$ cat config.mk
export PLATFORM = asap7
export DESIGN_NAME = button_debounce_repeat
export DESIGN_NICKNAME = d
export VERILOG_FILES = /design/src/rtl/button_debounce_repeat.sv
export SDC_FILE = /design/constraint.sdc
export NUM_CORES = 1
export LEC_CHECK = 0
export ABC_CLOCK_PERIOD_IN_PS = 260
export BUFFER_PORTS_ARGS = -buffer_cell BUFx2_ASAP7_75t_R
export CORE_MARGIN = 1
export CORE_UTILIZATION = 40
export CORNER = BC
export CTS_BUF_LIST = BUFx4_ASAP7_75t_R
export DETAILED_ROUTE_END_ITERATION = 8
export GPL_TIMING_DRIVEN = 1
export PLACE_DENSITY_LB_ADDON = 0.08
export SLEW_MARGIN = 40
export SYNTH_ARGS = -nofsm -noshare
export SYNTH_HDL_FRONTEND = slang
export SYNTH_SLANG_ARGS = --single-unit
$ cat constraint.sdc
# times in ps, capacitances in fF
create_clock -name i_clk -period 260 [get_ports i_clk]
set_input_delay 26 -clock i_clk [delete_from_list [all_inputs] [get_ports i_clk]]
set_output_delay 26 -clock i_clk [all_outputs]
set_load 0.5 [all_outputs]
$ cat src/rtl/button_debounce_repeat.sv
// Four-channel button conditioner: 2-flop synchronizer, counter debounce and
// frame-locked auto-repeat. A press pulses once, then repeats after a delay.
module button_debounce_repeat #(
  parameter int DEBOUNCE_CYCLES     = 250000,
  parameter int REPEAT_DELAY_FRAMES = 30,
  parameter int REPEAT_RATE_FRAMES  = 6
) (
  input  logic       i_clk,
  input  logic       i_reset,
  input  logic [3:0] i_buttons,
  input  logic       i_vsync,
  output logic [3:0] o_buttons,
  output logic [3:0] o_press,
  output logic       o_frame_tick
);

  localparam int DW    = $clog2(DEBOUNCE_CYCLES);
  localparam int FW_D  = $clog2(REPEAT_DELAY_FRAMES);
  localparam int FW_R  = $clog2(REPEAT_RATE_FRAMES);
  localparam int FW_DR = (FW_D > FW_R) ? FW_D : FW_R;
  localparam int FW    = (FW_DR > 1) ? FW_DR : 1;

  localparam logic [DW-1:0] DB_LAST    = DW'(DEBOUNCE_CYCLES - 1);
  localparam logic [DW-1:0] DB_ONE     = DW'(1);
  localparam bit            DELAY_EN   = (REPEAT_DELAY_FRAMES > 0);
  localparam logic [FW-1:0] DELAY_LAST = FW'((REPEAT_DELAY_FRAMES > 0) ? REPEAT_DELAY_FRAMES - 1 : 0);
  localparam logic [FW-1:0] RATE_LAST  = FW'((REPEAT_RATE_FRAMES > 0) ? REPEAT_RATE_FRAMES - 1 : 0);
  localparam logic [FW-1:0] FR_ONE     = FW'(1);

  typedef enum logic [1:0] {IDLE, DELAY, REPEAT} state_t;

  logic vsync_d;
  logic tick;

  // The FSMs act on the same-cycle edge so repeat pulses line up with o_frame_tick.
  assign tick = i_vsync & ~vsync_d;

  always_ff @(posedge i_clk or posedge i_reset) begin
    if (i_reset) begin
      vsync_d      <= 1'b0;
      o_frame_tick <= 1'b0;
    end else begin
      vsync_d      <= i_vsync;
      o_frame_tick <= tick;
    end
  end

  genvar gi;
  generate
    for (gi = 0; gi < 4; gi++) begin : g_ch
      logic          sync1;
      logic          sync2;
      logic          stable;
      logic [DW-1:0] db_cnt;
      state_t        state;
      logic [FW-1:0] fr_cnt;
      logic          level;
      logic          press;

      always_ff @(posedge i_clk or posedge i_reset) begin
        if (i_reset) begin
          sync1  <= 1'b0;
          sync2  <= 1'b0;
          stable <= 1'b0;
          db_cnt <= '0;
        end else begin
          sync1 <= i_buttons[gi];
          sync2 <= sync1;
          if (sync2 == stable) begin
            db_cnt <= '0;
          end else if (db_cnt == DB_LAST) begin
            stable <= ~stable;
            db_cnt <= '0;
          end else begin
            db_cnt <= db_cnt + DB_ONE;
          end
        end
      end

      always_ff @(posedge i_clk or posedge i_reset) begin
        if (i_reset) begin
          state  <= IDLE;
          fr_cnt <= '0;
          level  <= 1'b0;
          press  <= 1'b0;
        end else begin
          level <= stable;
          press <= 1'b0;
          case (state)
            IDLE: begin
              if (stable) begin
                press  <= 1'b1;
                state  <= DELAY;
                fr_cnt <= '0;
              end
            end
            DELAY: begin
              if (!stable) begin
                state  <= IDLE;
                fr_cnt <= '0;
              end else if (tick) begin
                if (DELAY_EN && fr_cnt == DELAY_LAST) begin
                  // Inverting suppresses a pulse right after the initial press.
                  press  <= ~press;
                  state  <= REPEAT;
                  fr_cnt <= '0;
                end else begin
                  fr_cnt <= fr_cnt + FR_ONE;
                end
              end
            end
            REPEAT: begin
              if (!stable) begin
                state  <= IDLE;
                fr_cnt <= '0;
              end else if (tick) begin
                if (fr_cnt == RATE_LAST) begin
                  press  <= ~press;
                  fr_cnt <= '0;
                end else begin
                  fr_cnt <= fr_cnt + FR_ONE;
                end
              end
            end
            default: begin
              state  <= IDLE;
              fr_cnt <= '0;
            end
          endcase
        end
      end

      assign o_buttons[gi] = level;
      assign o_press[gi]   = press;
    end
  endgenerate

endmodule

=== Word level (Yosys, flattened, before mapping) ===
Cells that the tools add are included.

* Register bits: 122
* Input bits: 7
* Output and inout bits: 9

* Add/subtract/negate cells: 8
* Equal/unequal tests: 44
* Multiplexer cells: 96
* Bitwise gates (word level): 14
* Reduce and logical (&&, ||, !) cells: 16

{| class="wikitable"
|+ Operator list
! operator !! number
|-
| 2-to-1 mux 18 bit || 8
|-
| 2-to-1 mux 5 bit || 28
|-
| adder 18 x 1 -> 18 bit (second input constant) || 4
|-
| == test 18 bit (second input constant) || 4
|-
| case mux 5 bit (3 select lines) || 4
|-
| 2-to-1 mux 2 bit || 20
|-
| != test 3 bit (second input constant) || 12
|-
| 2-to-1 mux 1 bit || 28
|-
| case mux 2 bit (3 select lines) || 4
|-
| adder 5 x 1 -> 5 bit (second input constant) || 4
|-
| == test 5 x 3 -> 1 bit (second input constant) || 4
|-
| == test 5 bit (second input constant) || 4
|-
| != test 2 bit (second input constant) || 8
|-
| AND reduction 4 bit || 4
|-
| NOT 1 bit || 13
|-
| case mux 1 bit (3 select lines) || 4
|-
| AND reduction 3 bit || 4
|-
| == test 2 x 1 -> 1 bit (second input constant) || 4
|-
| == test 2 bit (second input constant) || 4
|-
| zero test 2 bit || 4
|-
| AND reduction 2 bit || 4
|-
| == test 1 bit || 4
|-
| bitwise AND 1 bit || 1
|}

=== Depth between registers and ports, before layout ===
Gate-level depths: netlist (run 1).

* Depth after elaboration: 5
* Mapped depth: 7
* Mapped depth without buffers: 6

=== Worst setup path before layout (run 1) ===
Ideal clock, no wire load.

* Kind: reg-to-reg
* From: register g_ch[3].db_cnt[0]
* To: register g_ch[3].db_cnt[17]
* Data arrival time: 213.9 ps
* Data required time: 245.4 ps
* Setup slack: 31.4 ps
* Cell stages (with the launch flop): 7
* Path buffers: 1
* Period minus slack after synthesis: 228.6 ps
* Path through: DFFASRHQNx1 -> OR5x1 -> BUFx3 -> OR4x1 -> OR5x1 -> XOR2x2 -> AND2x2

* Cells in the longest elaborated chain, start to end: 3
* Elaborated cells on any way between the ends: 4

{| class="wikitable"
|+ Ends and longest elaborated chain
! element !! line !! text
|-
| from (decl) || 54 || <nowiki>logic [DW-1:0] db_cnt;</nowiki>
|-
| from (signal assigned) || 75 || <nowiki>db_cnt <= db_cnt + DB_ONE;</nowiki>
|-
| adder 18 x 1 -> 18 bit / == test 18 bit (equally long branches) || 75, 71 ||
|-
| 2-to-1 mux 18 bit * || 71 || <nowiki>end else if (db_cnt == DB_LAST) begin</nowiki>
|-
| 2-to-1 mux 18 bit * || 69 || <nowiki>if (sync2 == stable) begin</nowiki>
|}

Every way passes the cells marked *; elsewhere a longest branch is shown, timed or not.
A chain may end at the register's enable or synchronous reset.

=== Final worst setup path (run 1) ===
* From: register g_ch[0].db_cnt[0]
* To: register g_ch[0].db_cnt[10]

* Cells in the longest elaborated chain, start to end: 3
* Elaborated cells on any way between the ends: 4

{| class="wikitable"
|+ Ends and longest elaborated chain
! element !! line
|-
| from (decl) || 54
|-
| from (signal assigned) || 75
|-
| adder 18 x 1 -> 18 bit / == test 18 bit (equally long branches) || 75, 71
|-
| 2-to-1 mux 18 bit * || 71
|-
| 2-to-1 mux 18 bit * || 69
|}

Marked as above.

==> metrics.md, run 1 <==
| Metric | Value |
|---|---|
| Outcome | finished, final reports clean |
| RSZ-0062 raised after global routing | false |
| Row Count | 55 |
| CTS tree | built |
| Setup TNS Final | 0 ps |
| Worst slew pin tran | around 140 ps |
| ANT nets after route | 0 |
| Area growth from synthesis to layout | 13.0% |
| Synthesis warning total | 1 |
| Root Driver | BUFx4 |
| Max Transition Viols Final | 0 |
| Vias in the first global route | about 5400 |
| GRT overflow | 0 |
| PwrDens | around 9100 nW/um^2 |
| Clock slew at reported path FFs | between 15 and 20 ps |
| # diodes | 0 |
| Initial core utilization | 0.409 |
| Sw power | roughly 0.32 mW |
| Die area | approximately 290 sq um |
| Gr usage total | 0.0628 |
| Seq cells post-synth | 122 |
| Main combinational cell family by area after synthesis | simple AND/OR/NAND/NOR gates |
| Unique cell type count in the Yosys netlist | 33 |
| WL M3 | 741 um |
| Chip width | between 15 and 20 um |
| Hold-fix buffers at CTS | 15 |
| Hpwl dp | between 1000 and 1500 um |
| CP Class | flop to flop |
| Core area | roughly 220 sq um |
| CP Data Arrival Time | ~270 ps |
| Reg2reg setup slack | 27 ps |
| Skew final | roughly 3.9 ps |
| Clock sink count | about 120 |
| Reg2Reg Launch Point | g_ch[0].db_cnt[0]$_DFF_PP0_ |
| Setup bufs post-CTS | 0 |
| Xor and xnor area share after synthesis | 0.0611 |
| Layout cell share with drive strength beyond 1 | 0.253 |
| MaxCap Viol Count | 0 |
| Filler cell count | 1142 |
| Final setup fails | 0 |
| Max Fanout on Critical Path | 7 |
| Drt via density | 6.68 |
| M4 routed WL | between 80 and 90 um |
| CTS buffer count | 17 |
| Power share of the clock group | 0.471 |
| DRC violations left | 0 |
| Int Power | ~0.62 mW |
| Worst Setup End Kind | flop |
| Switching Fraction | 0.341 |
| Post-synthesis adder-cell area fraction | 0 |
| Combinational Power Share | 0.079 |
| Critical Path Source Type | flop |
| Port Buffer Count | 15 |
| First-pass GRT wire length | ~2500 um |
| Post-synthesis cell count | 614 |
| Post-CTS sizing | 0 |
| Placed Instances | between 800 and 900 |
| RD Place Congestion | between 0.5 and 0.6 |
| Post-synthesis compound-gate area fraction | 0.0906 |
| Final nets | between 700 and 800 |
| First drt pass iteration count | 4 |
| Die Y | 17.2 um |
| Final Critical Period | between 200 and 250 ps |
| Worst-Skew Late Latency | between 50 and 60 ps |
| Commonest non-fill, non-tap cells in the layout | 122 x DFFASRHQNx1, 122 x TIEHIx1, 62 x INVx1, 62 x AND3x1, 56 x NAND2x1 |
| 1st-iter DRT viols | a little under 100 |
| WL/cell | around 1.7 um |
| I/O pin count | 16 |
| Tcrit/Tclk final | 0.897 |
| Via count | between 5000 and 6000 |
| DRT M2 WL | between 600 and 700 um |
| Seq/Total Area, Yosys | 0.503 |
| Post-synthesis simple-gate area fraction | 0.286 |
| CP startpoint | g_ch[0].db_cnt[0]$_DFF_PP0_ |
| Slew headroom | 0.562 |
| Hold crit path type | primary input to async pin |
| Fmax | 4290 MHz |
| Leak pwr | between 40 and 50 nW |
| Clock tree buffer depth | 2 |
| VDD IR max | between 0.003 and 0.004 V |
| WL final | 1470 um |
| Syn Area/Cell | approximately 0.15 sq um |
| Largest net degree at the start of global routing | between 50 and 60 |
| H-tree Lvls | 4 |
| Final non-filler cell total | ~880 |
| Area of the mapped netlist | just over 90 sq um |
| Util after Layout | 0.462 |
| Final hold violations | 0 |
| Crit path required time | between 200 and 300 ps |
| Flop pwr share | 0.450 |
## per-layer routing
| metal | global-route usage | part of all wire | vias up |
|---|---|---|---|
| M3 | 0.122 | 0.50 | 193 |
| M2 | 0.152 | 0.43 | 3424 |
| M5 | 0.0130 | 0.012 | 0 |
| M7 | 0 | 0 | - |
| M6 | 0 | 0 | 0 |
| M1 | - | - | 2266 |
| M4 | 0.0212 | 0.058 | 18 |
## kinds of logic after synthesis
logic type	count (synthesis)
other	1
flip-flops	122
buffers and inverters	98
XOR/XNOR	35
AO/OA/AOI/OAI	72
AND/OR/NAND/NOR	286
## critical path, cell delays in order, from the launching register on
cell	delay (ps)
DFFASRHQNx1	56
OR4x2	37
OR5x1	48
BUFx3	24
OR3x1	25
NAND2x1	9
AND3x1	19
## flip-flops by register name, summed over array words and instances (netlist names)
name and cells:
g_ch.db_cnt 72, o_frame_tick 1, g_ch.sync2 4, g_ch.fr_cnt 20, vsync_d 1, g_ch.state 8
g_ch.press 4, g_ch.stable 4, g_ch.level 4, g_ch.sync1 4
## power by group through the flow
stage | Combinational [mW] | Clock, mW | Sequential (mW)
2_1_floorplan | 0.0583 | 0 | 0.433
5_1_grt | 0.0796 | 0.474 | 0.423
3_3_place_gp | 0.0687 | 0 | 0.434
4_1_cts | 0.0742 | 0.454 | 0.423
3_5_place_dp | 0.0691 | 0 | 0.434
6_report | 0.0740 | 0.443 | 0.423
## Yosys cell counts, drive strengths merged
library cell  count  area share
AO221             1      0.0016
OR5              13       0.017
INV              64       0.031
AND4             13       0.014
AO32              4      0.0051
XOR2             23       0.040
XNOR2            12       0.021
AND3             63       0.060
TIEHI             1     0.00048
NOR2             11       0.010
AO211             1      0.0025
OR3              43       0.041
AND5              3      0.0038
OR2              18       0.017
AO21              4      0.0038
OA211             9       0.011
OA21             20       0.022
AND2             34       0.032
OR4              31       0.035
DFFASRHQN       122        0.50
NOR3              1      0.0017
OAI21            24       0.030
AOI211            3      0.0057
AOI21             5      0.0063
BUF              34       0.028
NAND2            56       0.053
AO22              1      0.0014
## path summary, 6_finish.rpt
kind / endpoint / cells after the start
worst min-delay path: g_ch[2].db_cnt[1]$_DFF_PP0_ / 3
worst max-delay path: g_ch[0].db_cnt[10]$_DFF_PP0_ / 6
worst max register to register: g_ch[0].db_cnt[10]$_DFF_PP0_ / 6
min in group i_clk: g_ch[2].sync1$_DFF_PP0_ / 4
max in group asynchronous: g_ch[3].db_cnt[0]$_DFF_PP0_ / 4
worst min register to register: g_ch[1].sync2$_DFF_PP0_ / 1
## per-stage QoR
stage / cell area (sq um) / setup WS [ps] / power (mW) / hold slack, ps
3_5_place_dp: 100 / 31.9 / 0.503 / 27.1
4_1_cts: 104 / 26.6 / 0.951 / 2.24
3_3_place_gp: 100 / 34.0 / 0.502 / 27.1
2_1_floorplan: 97.2 / 7.61 / 0.492 / 16.0
5_1_grt: 104 / 22.2 / 0.976 / 0.955
6_report: 104 / 26.9 / 0.939 / 4.25
## final cells by class
| class | instances | area [sq um] | area share |
|---|---|---|---|
| Clock buffer | 18 | 1.84 | 0.0177 |
| Clock inverter | 13 | 0.816 | 0.00787 |
| Inverter | 64 | 2.84 | 0.0274 |
| Multi-Input combinational cell | 393 | 40.2 | 0.387 |
| Sequential cell | 122 | 46.2 | 0.446 |
| Tap cell | 110 | 3.21 | 0.0309 |
| Tie cell | 122 | 5.34 | 0.0514 |
| Timing Repair Buffer | 42 | 3.30 | 0.0318 |
No activity file was read; power rests on OpenSTA's default activity.
==> inputs of run 2 (changes only) <==
Settings changed: MAX_ROUTING_LAYER set to M5.
==> run 2 against run 1 <==
Compared with the run above:
- combinational power hardly changed
- non-clock buffer count stayed put
- flip-flop and latch count stayed put
- total power is 0.64% lower
- die area stayed put
- first-iteration DRC count is 13% higher
- design area hardly changed
- via count is 1.9% lower
- global-route usage is 1.8 points higher
- setup slack worse by 1.9 ps
- final cell count is 0.11% lower
- register-to-register slack worse by 2 ps
==> metrics.md, run 2 (synthesis gave the netlist of run 1 again) <==
| Metric | Value |
|---|---|
| R2R depth | 6 |
| Leak pwr | approximately 47 nW |
| Outcome | finished, final reports clean |
| # diodes | 0 |
| Chip width | around 17 um |
| Tcrit/Tclk final | 0.904 |
| Setup bufs post-CTS | 0 |
| Port Buffer Count | 15 |
| Skew final | about 4.3 ps |
| CP Depth | 6 |
| Layout cell share with drive strength beyond 1 | 0.252 |
| Critical path's slowest cell | DFFASRHQNx1 |
| Hpwl dp | ~1000 um |
| M4 routed WL | around 78 um |
| Row Count | 55 |
| Final nets | roughly 770 |
| DRT M2 WL | 622 um |
| Gr usage total | 0.0810 |
| Post-CTS sizing | 0 |
| Pre-CTS setup slack | approximately 32 ps |
| Initial core utilization | 0.409 |
| Setup TNS Final | 0 ps |
| Die area | just under 300 sq um |
| CTS tree | built |
| First drt pass iteration count | 3 |
| Clock tree buffer depth | 2 |
| Root Driver | BUFx4 |
| 1st-iter DRT viols | 110 |
| Vias in the first global route | 5419 |
| Drt via density | 6.56 |
| Cell family with most CP delay | simple AND/OR/NAND/NOR gates |
| Largest net degree at the start of global routing | 55 |
| Util after Layout | 0.462 |
| WL M3 | 746 um |
| Max Fanout on Critical Path | 7 |
| DR top layer | M5 |
| Crit path required time | approximately 300 ps |
| PwrDens | roughly 9000 nW/um^2 |
| Final worst slack | 25.0 ps |
| Clock slew at reported path FFs | 17 ps |
| Area growth from synthesis to layout | 12.9% |
| Core area | ~220 sq um |
| GRT overflow | 0 |
| RD Place Congestion | around 0.61 |
| ANT nets after route | 0 |
| MaxCap Viol Count | 0 |
| Delay of the slowest critical-path stage | ~55 ps |
| Final Critical Period | between 200 and 250 ps |
| Die Y | ~17 um |
| Hold-fix buffers at CTS | 15 |
| RSZ-0062 raised after global routing | false |
| Buf+Inv Stages, Crit Path | 1 |
| Crit-path cells | OR4x2 > OR5x1 > BUFx3 > OR3x1 > NAND2x1 > AND3x1 |
| Worst-Skew Late Latency | approximately 55 ps |
| CP Data Arrival Time | around 270 ps |
| DRC violations left | 0 |
| Placed Instances | approximately 840 |
| Critical Path Source Type | flop |
| Commonest non-fill, non-tap cells in the layout | 122 x DFFASRHQNx1, 122 x TIEHIx1, 62 x INVx1, 62 x AND3x1, 56 x NAND2x1 |
| Worst Setup End Kind | flop |
| Slew headroom | 0.531 |
| Largest register FFs | 72 |
| WL/cell | approximately 1.7 um |
| Final hold violations | 0 |
| Final setup fails | 0 |
| Worst slew pin tran | between 150 and 200 ps |
| Hold crit path type | primary input to async pin |
| Top Registers | g_ch.db_cnt x72, g_ch.fr_cnt x20, g_ch.state x8 |
| VDD IR max | approximately 0.0039 V |
| Max Transition Viols Final | 0 |
| WL final | between 1000 and 1500 um |
| I/O pin count | 16 |
| Final non-filler cell total | between 800 and 900 |
| CTS buffer count | 17 |
| Via count | 5790 |
| Fmax | approximately 4300 MHz |
| Most flop-heavy register | g_ch.db_cnt |
| Clock sink count | 122 |
| H-tree Lvls | 4 |
| First-pass GRT wire length | roughly 2500 um |
| CP Class | flop to flop |
## run 2: cell types whose count changed in the layout (fill, tap and decap cells not counted)
cell / before / now
INVx2: 11 / 10
## run 2: worst paths after layout
check | start | endpoint | slack [ps]
max | g_ch[0].db_cnt[0]$_DFF_PP0_ | g_ch[0].db_cnt[10]$_DFF_PP0_ | 25
min | i_reset | g_ch[2].db_cnt[1]$_DFF_PP0_ | 0.04
max reg2reg | g_ch[0].db_cnt[0]$_DFF_PP0_ | g_ch[0].db_cnt[10]$_DFF_PP0_ | 25
min reg2reg | g_ch[0].sync1$_DFF_PP0_ | g_ch[0].sync2$_DFF_PP0_ | 31
max in group asynchronous | i_reset | g_ch[3].db_cnt[1]$_DFF_PP0_ | 161
min in group i_clk | i_buttons[1] | g_ch[1].sync1$_DFF_PP0_ | 5
## run 2: tightest hold or removal path: stages
cell,delay (ps)
BUFx2,10
BUFx2,13
INVx3,34
## run 2: final cells by class
class,instances,area [sq um]
clock buffers,18,1.84
clock inverters,12,0.758
fillers,1159,121
inverters,64,2.84
multi-input cells,393,40.2
flip-flops and latches,122,46.2
well taps,110,3.21
tie cells,122,5.34
repair buffers,42,3.30
## run 2: power breakdown
group / total [mW] / internal, mW / switching [mW]
logic: 0.0738 / 0.0249 / 0.0489
clock network: 0.437 / 0.180 / 0.256
registers: 0.423 / 0.413 / 0.00986
total: 0.933 / 0.618 / 0.315
## run 2: metrics by stage
stage / cell area, sq um / hold slack (ps) / power [mW]
2_1_floorplan: 97.2 / 16.0 / 0.492
5_1_grt: 104 / 0.568 / 0.974
3_5_place_dp: 100 / 27.1 / 0.503
3_3_place_gp: 100 / 27.1 / 0.502
6_report: 104 / 0.0393 / 0.933
4_1_cts: 104 / 2.70 / 0.948
## run 2: layer usage
| metal | vias to the layer above | global-route usage |
|---|---|---|
| M7 | - | - |
| M4 | 16 | 0.0209 |
| M2 | 3331 | 0.147 |
| M6 | 0 | - |
| M5 | 0 | 0.0142 |
| M3 | 178 | 0.123 |
| M1 | 2265 | - |
==> inputs of run 3 (changes only) <==
Settings changed: CORE_UTILIZATION 40 to 45, REMOVE_ABC_BUFFERS set to 1.
==> run 3 against run 2 <==
Compared with the run above:
- total power grew 4.3%
- flip-flop and latch count is the same
- sequential share of layout area hardly changed
- sequential power about the same
- worst hold slack gained 4.0 ps
- die area fell by 9.8%
- non-clock buffer count decreased by 1
==> metrics.md, run 3 (synthesis gave the netlist of run 1 again) <==
| Metric | Value |
|---|---|
| Outcome | finished, final reports clean |
| Chip width | around 16 um |
| Tcrit/Tclk final | 0.920 |
| Hold-fix buffers at CTS | 15 |
| Commonest non-fill, non-tap cells in the layout | 122 x DFFASRHQNx1, 122 x TIEHIx1, 62 x INVx1, 62 x AND3x1, 56 x NAND2x1 |
| Worst slew pin tran | roughly 130 ps |
| Clock slew at reported path FFs | between 15 and 20 ps |
| CP Data Arrival Time | 281 ps |
| WL final | approximately 1400 um |
| Most flop-heavy register | g_ch.db_cnt |
| Final worst slack | 20.9 ps |
| Gr usage total | 0.0909 |
| Largest net degree at the start of global routing | between 50 and 60 |
| VDD IR max | 0.00329 V |
| Area growth from synthesis to layout | 12.9% |
| Crit path required time | just over 300 ps |
| CTS buffer count | 17 |
| RSZ-0062 raised after global routing | false |
| ANT nets after route | 0 |
| Core area | approximately 200 sq um |
| Final hold violations | 0 |
| First-pass GRT wire length | 2470 um |
| Leak pwr | roughly 47 nW |
| Critical Path Source Type | flop |
| CTS tree | built |
| Filler cell count | 1038 |
| I/O pin count | 16 |
| CP Class | flop to flop |
| Setup bufs post-CTS | 0 |
| Largest register FFs | ~70 |
| Layout cell share with drive strength beyond 1 | 0.253 |
| RD Place Congestion | slightly below 0.6 |
| Max Transition Viols Final | 0 |
| DRC violations left | 0 |
| 1st-iter DRT viols | 172 |
| Worst Setup End Kind | flop |
| First drt pass iteration count | 2 |
| Die Y | 16.3 um |
| WL/cell | between 1.5 and 2 um |
| Fmax | around 4200 MHz |
| Die area | ~270 sq um |
| Initial core utilization | 0.459 |
| Hpwl dp | between 1000 and 1500 um |
| Clock sink count | roughly 120 |
| Setup TNS Final | 0 ps |
| Skew final | approximately 3.7 ps |
| PwrDens | ~9400 nW/um^2 |
| Slew headroom | 0.597 |
| MaxCap Viol Count | 0 |
| Final nets | 768 |
| Clock tree buffer depth | 2 |
| # diodes | 0 |
| Worst-Skew Late Latency | 55 ps |
| Post-placement cell area | around 100 sq um |
| Root Driver | BUFx4 |
| H-tree Lvls | 4 |
| Row Count | between 50 and 60 |
| Hold crit path type | primary input to flop |
| Final instance area | approximately 100 sq um |
| Vias in the first global route | 5547 |
| Total Power | between 0.9 and 1 mW |
| Pre-CTS setup slack | 24.7 ps |
| Top Registers | g_ch.db_cnt x72, g_ch.fr_cnt x20, g_ch.state x8 |
| Max Fanout on Critical Path | 11 |
| Via count | between 5000 and 6000 |
| Drt via density | between 6 and 7 |
| Final Critical Period | between 200 and 250 ps |
| Util after Layout | 0.518 |
| Final setup fails | 0 |
| Port Buffer Count | 15 |
| Post-CTS sizing | 0 |
| GRT overflow | 0 |
==> run 3: changes by cell type in the layout (fill, tap and decap cells not counted), sizes merged <==
cell  change
INV       +1
==> run 3: routing by layer <==
metal	global-route usage	up-vias	routed length, um
M1	-	2265	-
M2	0.161	3337	601
M4	0.0196	22	83
M6	-	0	0
M7	-	-	0
M3	0.141	211	736
M5	0.0198	0	23
==> run 3: worst paths after layout <==
kind | from | end | slack [ps] | cells past startpoint
worst min-delay path | i_buttons[3] | g_ch[3].sync1$_DFF_PP0_ | 4 | 4
min in group asynchronous | i_reset | g_ch[2].db_cnt[15]$_DFF_PP0_ | 5 | 3
worst max register to register | g_ch[0].db_cnt[0]$_DFF_PP0_ | g_ch[0].db_cnt[15]$_DFF_PP0_ | 21 | 5
max in group asynchronous | i_reset | g_ch[0].fr_cnt[3]$_DFFE_PP0P_ | 177 | 4
worst min register to register | g_ch[0].sync1$_DFF_PP0_ | g_ch[0].sync2$_DFF_PP0_ | 30 | 1
worst max-delay path | g_ch[0].db_cnt[0]$_DFF_PP0_ | g_ch[0].db_cnt[15]$_DFF_PP0_ | 21 | 5
==> run 3: metrics by stage <==
step	instances	hold WS [ps]
after global placement	830	27.1
after global routing	878	0.301
after CTS	877	1.62
after floorplan	701	16.0
after detailed placement	830	27.1
final	878	4.08
==> run 3: cell type report <==
class	instances	area [sq um]	area share
Tie cell	122	5.34	0.0515
Sequential cell	122	46.2	0.446
Clock inverter	13	0.977	0.00942
Clock buffer	19	1.94	0.0187
Tap cell	104	3.03	0.0292
Inverter	64	2.84	0.0274
Multi-Input combinational cell	393	40.2	0.388
Timing Repair Buffer	41	3.13	0.0302
==> run 3: where the power goes <==
part           leakage [nW]  internal, mW  switching, mW
Sequential             12.4         0.412        0.00982
Combinational          32.4        0.0244         0.0487
Clock                  2.11         0.197          0.281
Total                  46.9         0.634          0.340
==> run 3: critical path, cell delays in order, from the launching register on <==
cell and delay, ps:
DFFASRHQNx1 55, OR4x2 36, OR5x1 59, OR5x1 43, NAND2x1 10, AND3x2 21
